**src/rtl/clkdiv_pkg.sv**
```systemverilog
// clkdiv_pkg: shared state encoding and ratio constants for the divider config controller.
// NACK exists only when CLKDIV_CFG_RANGE_CHECK_EN is defined.
package clkdiv_pkg;
  localparam logic [15:0] DEFAULT_N = 16'd4;
  localparam int unsigned MIN_N = 2;
  typedef enum logic [1:0] {
    IDLE,
    WAIT,
    ACK
`ifdef CLKDIV_CFG_RANGE_CHECK_EN
    , NACK
`endif
  } state_t;
endpackage

```
**src/rtl/clkdiv_cfg_ctrl_rr_arb.sv**
```systemverilog
// rr_arb: round-robin grant of the first active requester at or after ptr.
module rr_arb #(
  parameter int N = 4,
  parameter int IW = $clog2(N)
) (
  input  logic [N-1:0]  req,
  input  logic [IW-1:0] ptr,
  output logic [N-1:0]  grant,
  output logic [IW-1:0] idx
);
  // Scan from farthest to nearest so the nearest active requester wins.
  always_comb begin
    grant = '0;
    idx = '0;
    for (int k = N - 1; k >= 0; k--) begin
      if (req[(int'(ptr) + k) % N]) begin
        grant = N'(1) << ((int'(ptr) + k) % N);
        idx = IW'((int'(ptr) + k) % N);
      end
    end
  end
endmodule

```
**src/rtl/clkdiv_cfg_ctrl.sv**
```systemverilog
// clkdiv_cfg_ctrl: arbitrates divide-ratio change requests and applies them only at period boundaries.
// Define CLKDIV_CFG_RANGE_CHECK_EN to reject ratios below MIN_N with a nack pulse.
module clkdiv_cfg_ctrl
  import clkdiv_pkg::*;
#(
  parameter int NREQ = 4,
  parameter int W = 16,
  parameter logic [W-1:0] DEFAULT_N = W'(clkdiv_pkg::DEFAULT_N)
) (
  input  logic              clk,
  input  logic              rst,
  input  logic [NREQ-1:0]   req,
  input  logic [NREQ*W-1:0] req_n,
  output logic [NREQ-1:0]   ack,
`ifdef CLKDIV_CFG_RANGE_CHECK_EN
  output logic [NREQ-1:0]   nack,
`endif
  output logic [W-1:0]      div_n,
  output logic              div_sync,
  output logic              busy
);
  localparam int IW = $clog2(NREQ);
  state_t state, nxt;
  logic [W-1:0] cnt, pending, sel_n;
  logic [IW-1:0] ptr, grant_idx, idx;
  logic [NREQ-1:0] grant;
  logic wrap, low;
  rr_arb #(.N(NREQ), .IW(IW)) u_arb (
    .req(req),
    .ptr(ptr),
    .grant(grant),
    .idx(idx)
  );
  assign sel_n = req_n[int'(idx)*W +: W];
  assign wrap = (div_n <= W'(1)) || (cnt >= div_n - W'(1));
  assign div_sync = wrap;
  assign busy = state != IDLE;
  assign ack = (state == ACK) ? NREQ'(1) << grant_idx : '0;
`ifdef CLKDIV_CFG_RANGE_CHECK_EN
  assign low = sel_n < W'(MIN_N);
  assign nack = (state == NACK) ? NREQ'(1) << grant_idx : '0;
`else
  assign low = 1'b0;
`endif
  always_comb begin
    nxt = state;
    case (state)
      IDLE: if (|grant) nxt = low ? state_t'(3) : WAIT;
      WAIT: if (wrap) nxt = ACK;
      default: nxt = IDLE;
    endcase
  end
  // The counter reloads on every wrap, so a ratio applied at a wrap starts a clean period.
  always_ff @(posedge clk or posedge rst) begin
    if (rst) begin
      state <= IDLE;
      cnt <= '0;
      div_n <= DEFAULT_N;
      ptr <= '0;
      grant_idx <= '0;
      pending <= '0;
    end else begin
      state <= nxt;
      cnt <= wrap ? '0 : cnt + W'(1);
      if (state == IDLE && |grant) begin
        grant_idx <= idx;
        pending <= sel_n;
      end
      if (state == WAIT && wrap) div_n <= pending;
      if (state != IDLE && state != WAIT)
        ptr <= (grant_idx == IW'(NREQ - 1)) ? '0 : grant_idx + 1'b1;
    end
  end
endmodule

```
**config.mk**
```make
export PLATFORM = ihp-sg13g2
export DESIGN_NAME = clkdiv_cfg_ctrl
export DESIGN_NICKNAME = d
export VERILOG_FILES = /design/src/rtl/clkdiv_pkg.sv /design/src/rtl/clkdiv_cfg_ctrl_rr_arb.sv /design/src/rtl/clkdiv_cfg_ctrl.sv
export SDC_FILE = /design/constraint.sdc
export NUM_CORES = 1
export LEC_CHECK = 0
export BUFFER_PORTS_ARGS = -buffer_cell sg13g2_buf_2
export CAP_MARGIN = 20
export CORE_MARGIN = 24
export CORE_UTILIZATION = 50
export CTS_CLUSTER_SIZE = 7
export DETAILED_ROUTE_END_ITERATION = 7
export GPL_ROUTABILITY_DRIVEN = 0
export MAX_ROUTING_LAYER = Metal4
export PLACE_DENSITY = 0.76
export SETUP_SLACK_MARGIN = 0.15
export SLEW_MARGIN = 20
export SYNTH_ARGS = -nofsm -noshare
export SYNTH_HDL_FRONTEND = slang
export SYNTH_SLANG_ARGS = --single-unit
```
**constraint.sdc**
```tcl
create_clock -name clk -period 2.1 [get_ports clk]
set_input_delay 0.42 -clock clk [delete_from_list [all_inputs] [get_ports clk]]
set_output_delay 0.42 -clock clk [all_outputs]
set_load 0.005 [all_outputs]
```
**ihp-sg13g2_excerpts/config.mk**
```make
# Some lines of ihp-sg13g2/config.mk
# A value set with ?= is a default, which the design's own settings replace.
export DONT_USE_CELLS += \
sg13g2_lgcp_1 \
sg13g2_sighold \
sg13g2_slgcp_1 \
sg13g2_dfrbp_2
export MIN_ROUTING_LAYER    ?= Metal2
export MAX_ROUTING_LAYER    ?= Metal5
```
**ihp-sg13g2_excerpts/tech.lef**
```lef
# Some lines of ihp-sg13g2/lef/sg13g2_tech.lef
LAYER Metal2
  TYPE ROUTING ;
  DIRECTION VERTICAL ;
  PITCH 0.48 ;
  WIDTH 0.20 ;
END Metal2
LAYER Metal3
  TYPE ROUTING ;
  DIRECTION HORIZONTAL ;
  PITCH 0.42 ;
  WIDTH 0.20 ;
END Metal3
LAYER Metal4
  TYPE ROUTING ;
  DIRECTION VERTICAL ;
  PITCH 0.48 ;
  WIDTH 0.20 ;
END Metal4
LAYER Metal5
  TYPE ROUTING ;
  DIRECTION HORIZONTAL ;
  PITCH 0.42 ;
  WIDTH 0.20 ;
END Metal5
# Some lines of ihp-sg13g2/lef/sg13g2_stdcell.lef
SITE CoreSite
  CLASS CORE ;
  SIZE 0.48 BY 3.78 ;
END CoreSite
```
**ihp-sg13g2_excerpts/setRC.tcl**
```tcl
# Some lines of ihp-sg13g2/setRC.tcl
# Resistance in kohm and capacitance in pF, per um of wire. Final timing uses extracted values instead.
set_layer_rc -layer Metal2 -resistance 2.53519E-03 -capacitance 1.69121E-04
set_layer_rc -layer Metal3 -resistance 1.54329E-03 -capacitance 1.82832E-04
set_layer_rc -layer Metal4 -resistance 6.31424E-04 -capacitance 1.66454E-04
set_layer_rc -layer Metal5 -resistance 6.84051E-04 -capacitance 8.57431E-05
set_wire_rc -signal -resistance 2.07259E-03 -capacitance 1.73072E-04
set_wire_rc -clock -resistance 2.48603E-03 -capacitance 1.44812E-04
```
**ihp-sg13g2_excerpts/cells.lib**
```liberty
/* Parts of the Liberty data used for synthesis and timing (excerpt, values as in the source). It
   holds, for a selection of cell families, the type with the most instances after synthesis. Some
   cells of the worst setup path after layout are included. Delay tables are given for some arcs of
   that path, cut to the rows and columns near its slews and loads. Where several tables fit an
   arc's edges, the slowest sets its delay; tables that set no delay on this path are left out.
   Further tables are examples, with their first few index points only. Everything else is left out.
   */
/* ihp-sg13g2/lib/sg13g2_stdcell_typ_1p20V_25C.lib */
library (sg13g2_stdcell_typ_1p20V_25C) {
  delay_model : table_lookup;
  capacitive_load_unit (1,pf);
  leakage_power_unit : "1pW";
  time_unit : "1ns";
  voltage_unit : "1V";
  nom_temperature : 25;
  nom_voltage : 1.2;
  operating_conditions (sg13g2_stdcell_typ_1p20V_25C) {
    process : 1;
    temperature : 25;
    voltage : 1.2;
  }
  lu_table_template (TIMING_DELAY_7x7ds1) {
    variable_1 : input_net_transition;
    variable_2 : total_output_net_capacitance;
  }
  power_lut_template (passive_POWER_7x1ds1) {
    variable_1 : input_transition_time;
  }
  cell (sg13g2_a21o_1) {
    area : 12.7008;
    pin (X) {
      direction : "output";
      function : "((A1*A2)+B1)";
      max_capacitance : 0.3;
      timing () {
        related_pin : "A2";
        timing_sense : positive_unate;
        timing_type : combinational;
        when : "!B1";
        cell_fall (TIMING_DELAY_7x7ds1) {
          index_1 ("0.0186, 0.0966, 0.174");
          index_2 ("0.001, 0.0234");
          values ( \
            "0.100553, 0.165033", \
            "0.131804, 0.196942", \
            "0.153553, 0.220067" \
          );
        }
      }
    }
    pin (A1) {
      direction : "input";
      capacitance : 0.00271758;
      rise_capacitance : 0.00270998;
      fall_capacitance : 0.00272519;
    }
    pin (A2) {
      direction : "input";
      capacitance : 0.00280734;
      rise_capacitance : 0.00285139;
      fall_capacitance : 0.00276328;
    }
    pin (B1) {
      direction : "input";
      capacitance : 0.00263163;
      rise_capacitance : 0.00269596;
      fall_capacitance : 0.00256731;
    }
  }
  cell (sg13g2_a21oi_1) {
    area : 9.072;
    cell_leakage_power : 114.477;
    pin (Y) {
      direction : "output";
      function : "!((A1*A2)+B1)";
      max_capacitance : 0.3;
    }
    pin (A1) {
      direction : "input";
      capacitance : 0.00301392;
      rise_capacitance : 0.00298592;
      fall_capacitance : 0.00304192;
    }
    pin (A2) {
      direction : "input";
      capacitance : 0.00304949;
      rise_capacitance : 0.00309582;
      fall_capacitance : 0.00300316;
    }
    pin (B1) {
      direction : "input";
      capacitance : 0.00287829;
      rise_capacitance : 0.0029488;
      fall_capacitance : 0.00280779;
    }
  }
  cell (sg13g2_buf_1) {
    area : 7.2576;
    cell_leakage_power : 110.317;
    pin (X) {
      direction : "output";
      function : "A";
      max_capacitance : 0.3;
    }
    pin (A) {
      direction : "input";
      capacitance : 0.00226339;
      rise_capacitance : 0.00229273;
      fall_capacitance : 0.00223405;
    }
  }
  cell (sg13g2_buf_2) {
    area : 9.072;
    pin (X) {
      direction : "output";
      function : "A";
      max_capacitance : 0.6;
      timing () {
        related_pin : "A";
        timing_sense : positive_unate;
        timing_type : combinational;
        cell_fall (TIMING_DELAY_7x7ds1) {
          index_1 ("0.0186, 0.0966");
          index_2 ("0.001, 0.0468, 0.078");
          values ( \
            "0.0610477, 0.122568, 0.157706", \
            "0.0973287, 0.160149, 0.195372" \
          );
        }
      }
    }
    pin (A) {
      direction : "input";
      capacitance : 0.00261926;
      rise_capacitance : 0.002663;
      fall_capacitance : 0.00257552;
    }
  }
  cell (sg13g2_dfrbpq_1) {
    area : 48.9888;
    cell_leakage_power : 510.516;
    pin (Q) {
      direction : "output";
      function : "IQ";
      max_capacitance : 0.3;
    }
    pin (CLK) {
      direction : "input";
      capacitance : 0.00276968;
      rise_capacitance : 0.00296935;
      fall_capacitance : 0.00253673;
      internal_power () {
        rise_power (passive_POWER_7x1ds1) {
          index_1 ("0.0186, 0.0966");
          values ( \
            "0.0110468, 0.0106605" \
          );
        }
      }
    }
    pin (D) {
      direction : "input";
      capacitance : 0.00141962;
      rise_capacitance : 0.00140953;
      fall_capacitance : 0.00142972;
    }
    pin (RESET_B) {
      direction : "input";
      capacitance : 0.00508666;
      rise_capacitance : 0.00509659;
      fall_capacitance : 0.00507838;
    }
    ff (IQ,IQN) {
      clear : "RESET_B'";
      clocked_on : "CLK";
      next_state : "D";
    }
  }
  cell (sg13g2_dfrbpq_2) {
    area : 50.8032;
    pin (Q) {
      direction : "output";
      function : "IQ";
      max_capacitance : 0.6;
      timing () {
        related_pin : "CLK";
        timing_sense : non_unate;
        timing_type : rising_edge;
        cell_fall (TIMING_DELAY_7x7ds1) {
          index_1 ("0.0186, 0.0966");
          index_2 ("0.001, 0.0468");
          values ( \
            "0.166796, 0.229169", \
            "0.204373, 0.266674" \
          );
        }
      }
    }
    pin (CLK) {
      direction : "input";
      capacitance : 0.00277906;
      rise_capacitance : 0.00297907;
      fall_capacitance : 0.00254571;
    }
    pin (D) {
      direction : "input";
      capacitance : 0.00142328;
      rise_capacitance : 0.00141333;
      fall_capacitance : 0.00143324;
    }
    pin (RESET_B) {
      direction : "input";
      capacitance : 0.00513072;
      rise_capacitance : 0.00514108;
      fall_capacitance : 0.00512209;
    }
    ff (IQ,IQN) {
      clear : "RESET_B'";
      clocked_on : "CLK";
      next_state : "D";
    }
  }
  cell (sg13g2_inv_2) {
    area : 7.2576;
    pin (Y) {
      direction : "output";
      function : "!(A)";
      max_capacitance : 0.6;
      timing () {
        related_pin : "A";
        timing_sense : negative_unate;
        timing_type : combinational;
        cell_rise (TIMING_DELAY_7x7ds1) {
          index_1 ("0.0186, 0.0966, 0.174");
          index_2 ("0.001, 0.0468");
          values ( \
            "0.0178818, 0.0843021", \
            "0.0336635, 0.126716", \
            "0.0413265, 0.160105" \
          );
        }
      }
    }
    pin (A) {
      direction : "input";
      capacitance : 0.00567488;
      rise_capacitance : 0.0057764;
      fall_capacitance : 0.00557335;
    }
  }
  cell (sg13g2_mux2_1) {
    area : 18.144;
    cell_leakage_power : 246.339;
    pin (X) {
      direction : "output";
      function : "(!S*A0)+(S*A1)";
      max_capacitance : 0.3;
    }
    pin (A0) {
      direction : "input";
      capacitance : 0.00278055;
      rise_capacitance : 0.00282301;
      fall_capacitance : 0.00273808;
    }
    pin (A1) {
      direction : "input";
      capacitance : 0.00288461;
      rise_capacitance : 0.0029269;
      fall_capacitance : 0.00284232;
    }
    pin (S) {
      direction : "input";
      capacitance : 0.00505031;
      rise_capacitance : 0.00509659;
      fall_capacitance : 0.00500403;
    }
  }
  cell (sg13g2_nand2_1) {
    area : 7.2576;
    pin (Y) {
      direction : "output";
      function : "!(A*B)";
      max_capacitance : 0.3;
      timing () {
        related_pin : "A";
        timing_sense : negative_unate;
        timing_type : combinational;
        cell_fall (TIMING_DELAY_7x7ds1) {
          index_1 ("0.0186, 0.0966, 0.174");
          index_2 ("0.001, 0.0234");
          values ( \
            "0.0301493, 0.124142", \
            "0.0529312, 0.165599", \
            "0.0657727, 0.201198" \
          );
        }
      }
    }
    pin (A) {
      direction : "input";
      capacitance : 0.00288593;
      rise_capacitance : 0.00292764;
      fall_capacitance : 0.00284422;
    }
    pin (B) {
      direction : "input";
      capacitance : 0.00297812;
      rise_capacitance : 0.00309603;
      fall_capacitance : 0.0028602;
    }
  }
  cell (sg13g2_o21ai_1) {
    area : 9.072;
    cell_leakage_power : 126.64;
    pin (Y) {
      direction : "output";
      function : "!((A1+A2)*B1)";
      max_capacitance : 0.3;
      timing () {
        related_pin : "A2";
        timing_sense : negative_unate;
        timing_type : combinational;
        cell_rise (TIMING_DELAY_7x7ds1) {
          index_1 ("0.0186, 0.0966");
          index_2 ("0.001, 0.0234");
          values ( \
            "0.0584838, 0.216364", \
            "0.0878974, 0.251992" \
          );
        }
      }
    }
    pin (A1) {
      direction : "input";
      capacitance : 0.00337155;
      rise_capacitance : 0.00346418;
      fall_capacitance : 0.00327892;
    }
    pin (A2) {
      direction : "input";
      capacitance : 0.0033406;
      rise_capacitance : 0.00352754;
      fall_capacitance : 0.00315366;
    }
    pin (B1) {
      direction : "input";
      capacitance : 0.00320963;
      rise_capacitance : 0.00329962;
      fall_capacitance : 0.00311964;
    }
  }
  cell (sg13g2_or4_1) {
    area : 14.5152;
    pin (X) {
      direction : "output";
      function : "(A+B+C+D)";
      max_capacitance : 0.3;
      timing () {
        related_pin : "B";
        timing_sense : positive_unate;
        timing_type : combinational;
        cell_fall (TIMING_DELAY_7x7ds1) {
          index_1 ("0.0186, 0.0966, 0.174");
          index_2 ("0.001, 0.0234");
          values ( \
            "0.181325, 0.268258", \
            "0.207851, 0.294941", \
            "0.227657, 0.315357" \
          );
        }
      }
    }
    pin (A) {
      direction : "input";
      capacitance : 0.00258785;
      rise_capacitance : 0.00260102;
      fall_capacitance : 0.00257468;
    }
    pin (B) {
      direction : "input";
      capacitance : 0.00249715;
      rise_capacitance : 0.00253225;
      fall_capacitance : 0.00246206;
    }
    pin (C) {
      direction : "input";
      capacitance : 0.00246439;
      rise_capacitance : 0.00251537;
      fall_capacitance : 0.00241342;
    }
    pin (D) {
      direction : "input";
      capacitance : 0.00238229;
      rise_capacitance : 0.00248657;
      fall_capacitance : 0.00227801;
    }
  }
}
```
Cells and area after synthesis, for the excerpt's cell types

Instances and area:

| cell             | count | total area (sq um) |
|---|---|---|
| dfrbpq_1         | 54    | 2645.4 |
| mux2_1           | 30    | 544.3 |
| a21oi_1          | 27    | 244.9 |
| o21ai_1          | 25    | 226.8 |
| buf_1            | 23    | 166.9 |
| nand2_1          | 17    | 123.4 |
| a21o_1           | 6     | 76.2 |
| buf_2            | 5     | 45.4 |
| or4_1            | 2     | 29.0 |
| other types (30) | 168   | 2324.1 |
| all cells        | 357   | 6426.5 |

Worst setup path after layout, arc by arc

With extracted wires. A load is pins plus wire; the timer also models wire resistance, so a delay can differ from the table's value at that load.

Kind: reg-to-output
Clock arrival at the launching flip-flop: 0.2358 ns

Arcs:

| cell     | arc      | transitions  | wire delay to the input (ns) | input transition (ns) | load (pF) | cell delay (ns) |
|---|---|---|---|---|---|---|
| dfrbpq_2 | CLK -> Q | rise -> fall | 0.0000                       | 0.0445                | 0.0222    | 0.2080 |
| or2_2    | A -> X   | fall -> fall | 0.0003                       | 0.0465                | 0.0364    | 0.1921 |
| or4_1    | B -> X   | fall -> fall | 0.0001                       | 0.0841                | 0.0160    | 0.2616 |
| buf_2    | A -> X   | fall -> fall | 0.0003                       | 0.0848                | 0.0106    | 0.1049 |
| buf_1    | A -> X   | fall -> fall | 0.0001                       | 0.0306                | 0.0049    | 0.0675 |
| o21ai_1  | A2 -> Y  | fall -> rise | 0.0000                       | 0.0253                | 0.0073    | 0.1052 |
| nand2_1  | A -> Y   | rise -> fall | 0.0000                       | 0.1108                | 0.0045    | 0.0736 |
| a21o_1   | A2 -> X  | fall -> fall | 0.0000                       | 0.0527                | 0.0082    | 0.1350 |
| o21ai_1  | A1 -> Y  | fall -> rise | 0.0000                       | 0.0413                | 0.0107    | 0.1436 |
| nand2_2  | A -> Y   | rise -> fall | 0.0001                       | 0.1382                | 0.0134    | 0.0912 |
| inv_2    | A -> Y   | fall -> rise | 0.0002                       | 0.0684                | 0.0032    | 0.0320 |
| buf_2    | A -> X   | rise -> rise | 0.0000                       | 0.0237                | 0.0102    | 0.0726 |

Arrival time: 1.7246 ns
Required time: 1.6800 ns
Path slack: -0.0446 ns

==> summary.txt <==
STA
  – Tcrit/Tclk final: 102%
  – RSZ-0062 raised after global routing: yes
  – Slew Viols, Final: 0
  – Fin. Hold Viols: 0
  – Max-fanout violation count: 0
  – Minimum clock period: between 2000 and 2500 ps
  – Finish-stage setup viols: 1
  – Fin Setup TNS: -44.6 ps
  – Actual slew at the worst max-slew pin: 422 ps
  – Fmax: 0.466 GHz
  – Slew Limit Headroom: 83.2%
  – Final Skew: 10.7 ps
  – Setup ws final: -44.6 ps

Critical path
  – Worst path required time: ~1700 ps
  – Dominant delay contributor by cell family on the critical path: simple AND/OR/NAND/NOR gates
  – CP Class: register to output port
  – Worst Path Arrival: 1720 ps
  – Crit path buf inv count: 4
  – Crit. End Element: output port
  – Critical path, cell by cell: or2_2, or4_1, buf_2, buf_1, o21ai_1, nand2_1, a21o_1, o21ai_1, nand2_2, inv_2, buf_2
  – Setup crit start kind: register
  – Critical path fanouts, max: 6
  – Crit path largest cell delay: 260 ps
  – Slowest cell on the critical path: or4_1

Place
  – Input/output buffers: 91
  – Post-detail-place hpwl: 10200 microns
  – Pre-CTS setup slack: 77.1 ps
  – Placed Instance Area: 7120 sq um

Yosys
  – Compound-Gate Fraction of Synth Area: 11.7%
  – Synth area leaders: dfrbpq_1, mux4_1, mux2_1
  – Total nets after synthesis: 427
  – Cell with the most instances after synthesis: dfrbpq_1
  – Register area share after synthesis: 41.2%
  – Syn avg cell area: 18.0 sq um
  – Synth warnings: 1
  – Mux cell area share after synthesis: 19.5%
  – Main combinational cell family by area after synthesis: multiplexers
  – Most frequent cells after synthesis: dfrbpq_1, mux2_1, a21oi_1
  – Top FF cell, synth: dfrbpq_1
  – Area leader, netlist: dfrbpq_1
  – Synth top area share: 41.2%
  – Post-Syn Area: 6430 sq um
  – Synth Instances: 357
  – Xor/xnor share of the synthesized area: 4.52%
  – Simple-gate share of the synthesized area: 15.7%
  – FF+latch count, synth: 54
  – Distinct cell type count after synthesis: 39

Run status
  – Status: complete, but fails checks
  – Violated checks: setup timing

Detailed routing
  – Drc violations: 0
  – Final wirelength: 13000 microns
  – Final ANT Viol Nets: 0
  – Metal4 WL: 540 microns
  – WL Metal2: 6820 microns
  – Initial drt markers: between 200 and 300
  – Routed WL per cell: around 27 microns
  – DR pass1 iterations: 4
  – Vias: 2947
  – Metal3 wire len: 5620 microns
  – Vias per inst: 6.14
  – Highest routed layer: Metal4

Worst hold path
  – HP Class: register to register

Final layout
  – Final nets: 550
  – Fillers: 645
  – Area growth from synthesis to layout: 17.6%
  – # diodes: 0
  – Final Cell Area: around 7600 sq um
  – Post-Route Utilization: 60.9%
  – Share of layout cells above drive strength 1: around 31%

Floorplan
  – Initial Util: 51.8%
  – Die Y: 161 microns
  – Rows: 29
  – Core Region: 12400 sq um
  – Tap Cells: 0
  – Die width: 161 microns
  – Full die area: roughly 26000 sq um
  – Ports: 92

Clock tree
  – Clk slew on worst S/H paths: 50 ps
  – Clk sinks: between 50 and 60
  – Skew-Pair Late Insertion Delay: 250 ps
  – H-tree lvl count: 3
  – CTS tree: done
  – Clock root cell: buf_4
  – CTS buffer count: 9
  – Clock Path Buffers: 2
  – # hold bufs at CTS: 0

Pwr
  – Pleak: 350 nW
  – VDD IR max: 5.20 mV
  – Power Dens Cells: ~430 nW/um^2

Global route
  – Largest net degree at the start of global routing: 9
  – Vias in the first global route: 2948
  – Initial antenna violation count: 0
  – First-pass GRT wire length: 19500 microns
  – Grt ovf: 0
  – GRT Overall Usage: 9.23%

Job
  – Max_cap viols: 0
[worst register-to-register path: cells and delay by family, from the launching register on]
family                 cells  stage delay, ps
and+or+nand+nor            5             670
AOI/OAI and AO/OA          3             390
buffers and inverters      2             290
DFF                        1             210
muxes                      1             180
[repair_timing]
| action | in CTS | in global routing |
|---|---|---|
| resized for setup | 8 | 19 |
| pin swaps | 6 | 13 |
| setup buffers | 9 | 14 |
| setup endpoints to repair | 24 | 28 |
[path summary, 6_finish.rpt]
check	startpoint	end	slack [ps]	depth (start not counted)
worst max-delay path	div_n[1]$_DFFE_PP0P_	div_sync	-40	11
worst min-delay path	pending[2]$_DFFE_PP0P_	div_n[2]$_DFFE_PP1P_	290	1
worst max register to register	div_n[1]$_DFFE_PP0P_	div_n[13]$_DFFE_PP0P_	250	11
worst min register to register	pending[2]$_DFFE_PP0P_	div_n[2]$_DFFE_PP1P_	290	1
max in group asynchronous	rst	div_n[13]$_DFFE_PP0P_	1150	4
min in group asynchronous	rst	div_n[9]$_DFFE_PP0P_	480	2
[metal layers]
metal	global-route usage, %	up-vias
Metal2	17.0	1282
Metal1	-	1569
Metal5	-	-
Metal3	10.4	96
Metal4	0	0
[through the flow]
stage / power [mW] / std cells / hold slack [ps]
2_1_floorplan: 2.64 / 357 / 257
3_3_place_gp: 2.81 / 446 / 277
3_5_place_dp: 2.85 / 446 / 272
4_1_cts: 3.22 / 466 / 283
5_1_grt: 3.43 / 480 / 320
6_report: 3.26 / 480 / 289
[state kept, by name (all words and copies together) (netlist names)]
name,count
cnt,16
div_n,16
grant_idx,2
pending,16
ptr,2
state,2
[final cells by class]
type	instances	area, sq um	share of cell area (%)
timing repair buffer	145	1280	16.9
inverter	21	116	1.54
sequential	54	2660	35.2
clock inverter	2	10.9	0.144
clock buffer	9	131	1.73
multi-input combinational	249	3360	44.4
[layout by cell type, fill, tap and decap left out, types with 7 or more instances in the layout]
cell type,n
buf_2,99
dfrbpq_1,45
buf_1,42
mux2_1,30
a21oi_1,27
o21ai_1,25
inv_1,22
nand2_1,17
nor2_1,17
mux4_1,16
xnor2_1,14
buf_4,11
nand2b_1,9
nor2b_1,9
dfrbpq_2,9
nand3_1,8
a221oi_1,8
and2_1,7
[where the power goes]
group / internal (mW) / switching, mW / total [mW]
Combinational: 0.529 / 0.386 / 0.915
Sequential: 1.79 / 0.177 / 1.97
Clock: 0.161 / 0.213 / 0.374
[cells by family after synthesis]
| kind of cell | count (synthesis) |
|---|---|
| buffers and inverters | 54 |
| AOI/OAI and AO/OA | 73 |
| and+or+nand+nor | 105 |
| muxes | 51 |
| DFF | 54 |
| xor gates and xnor gates | 20 |
(Power assumes the default switching activity.)
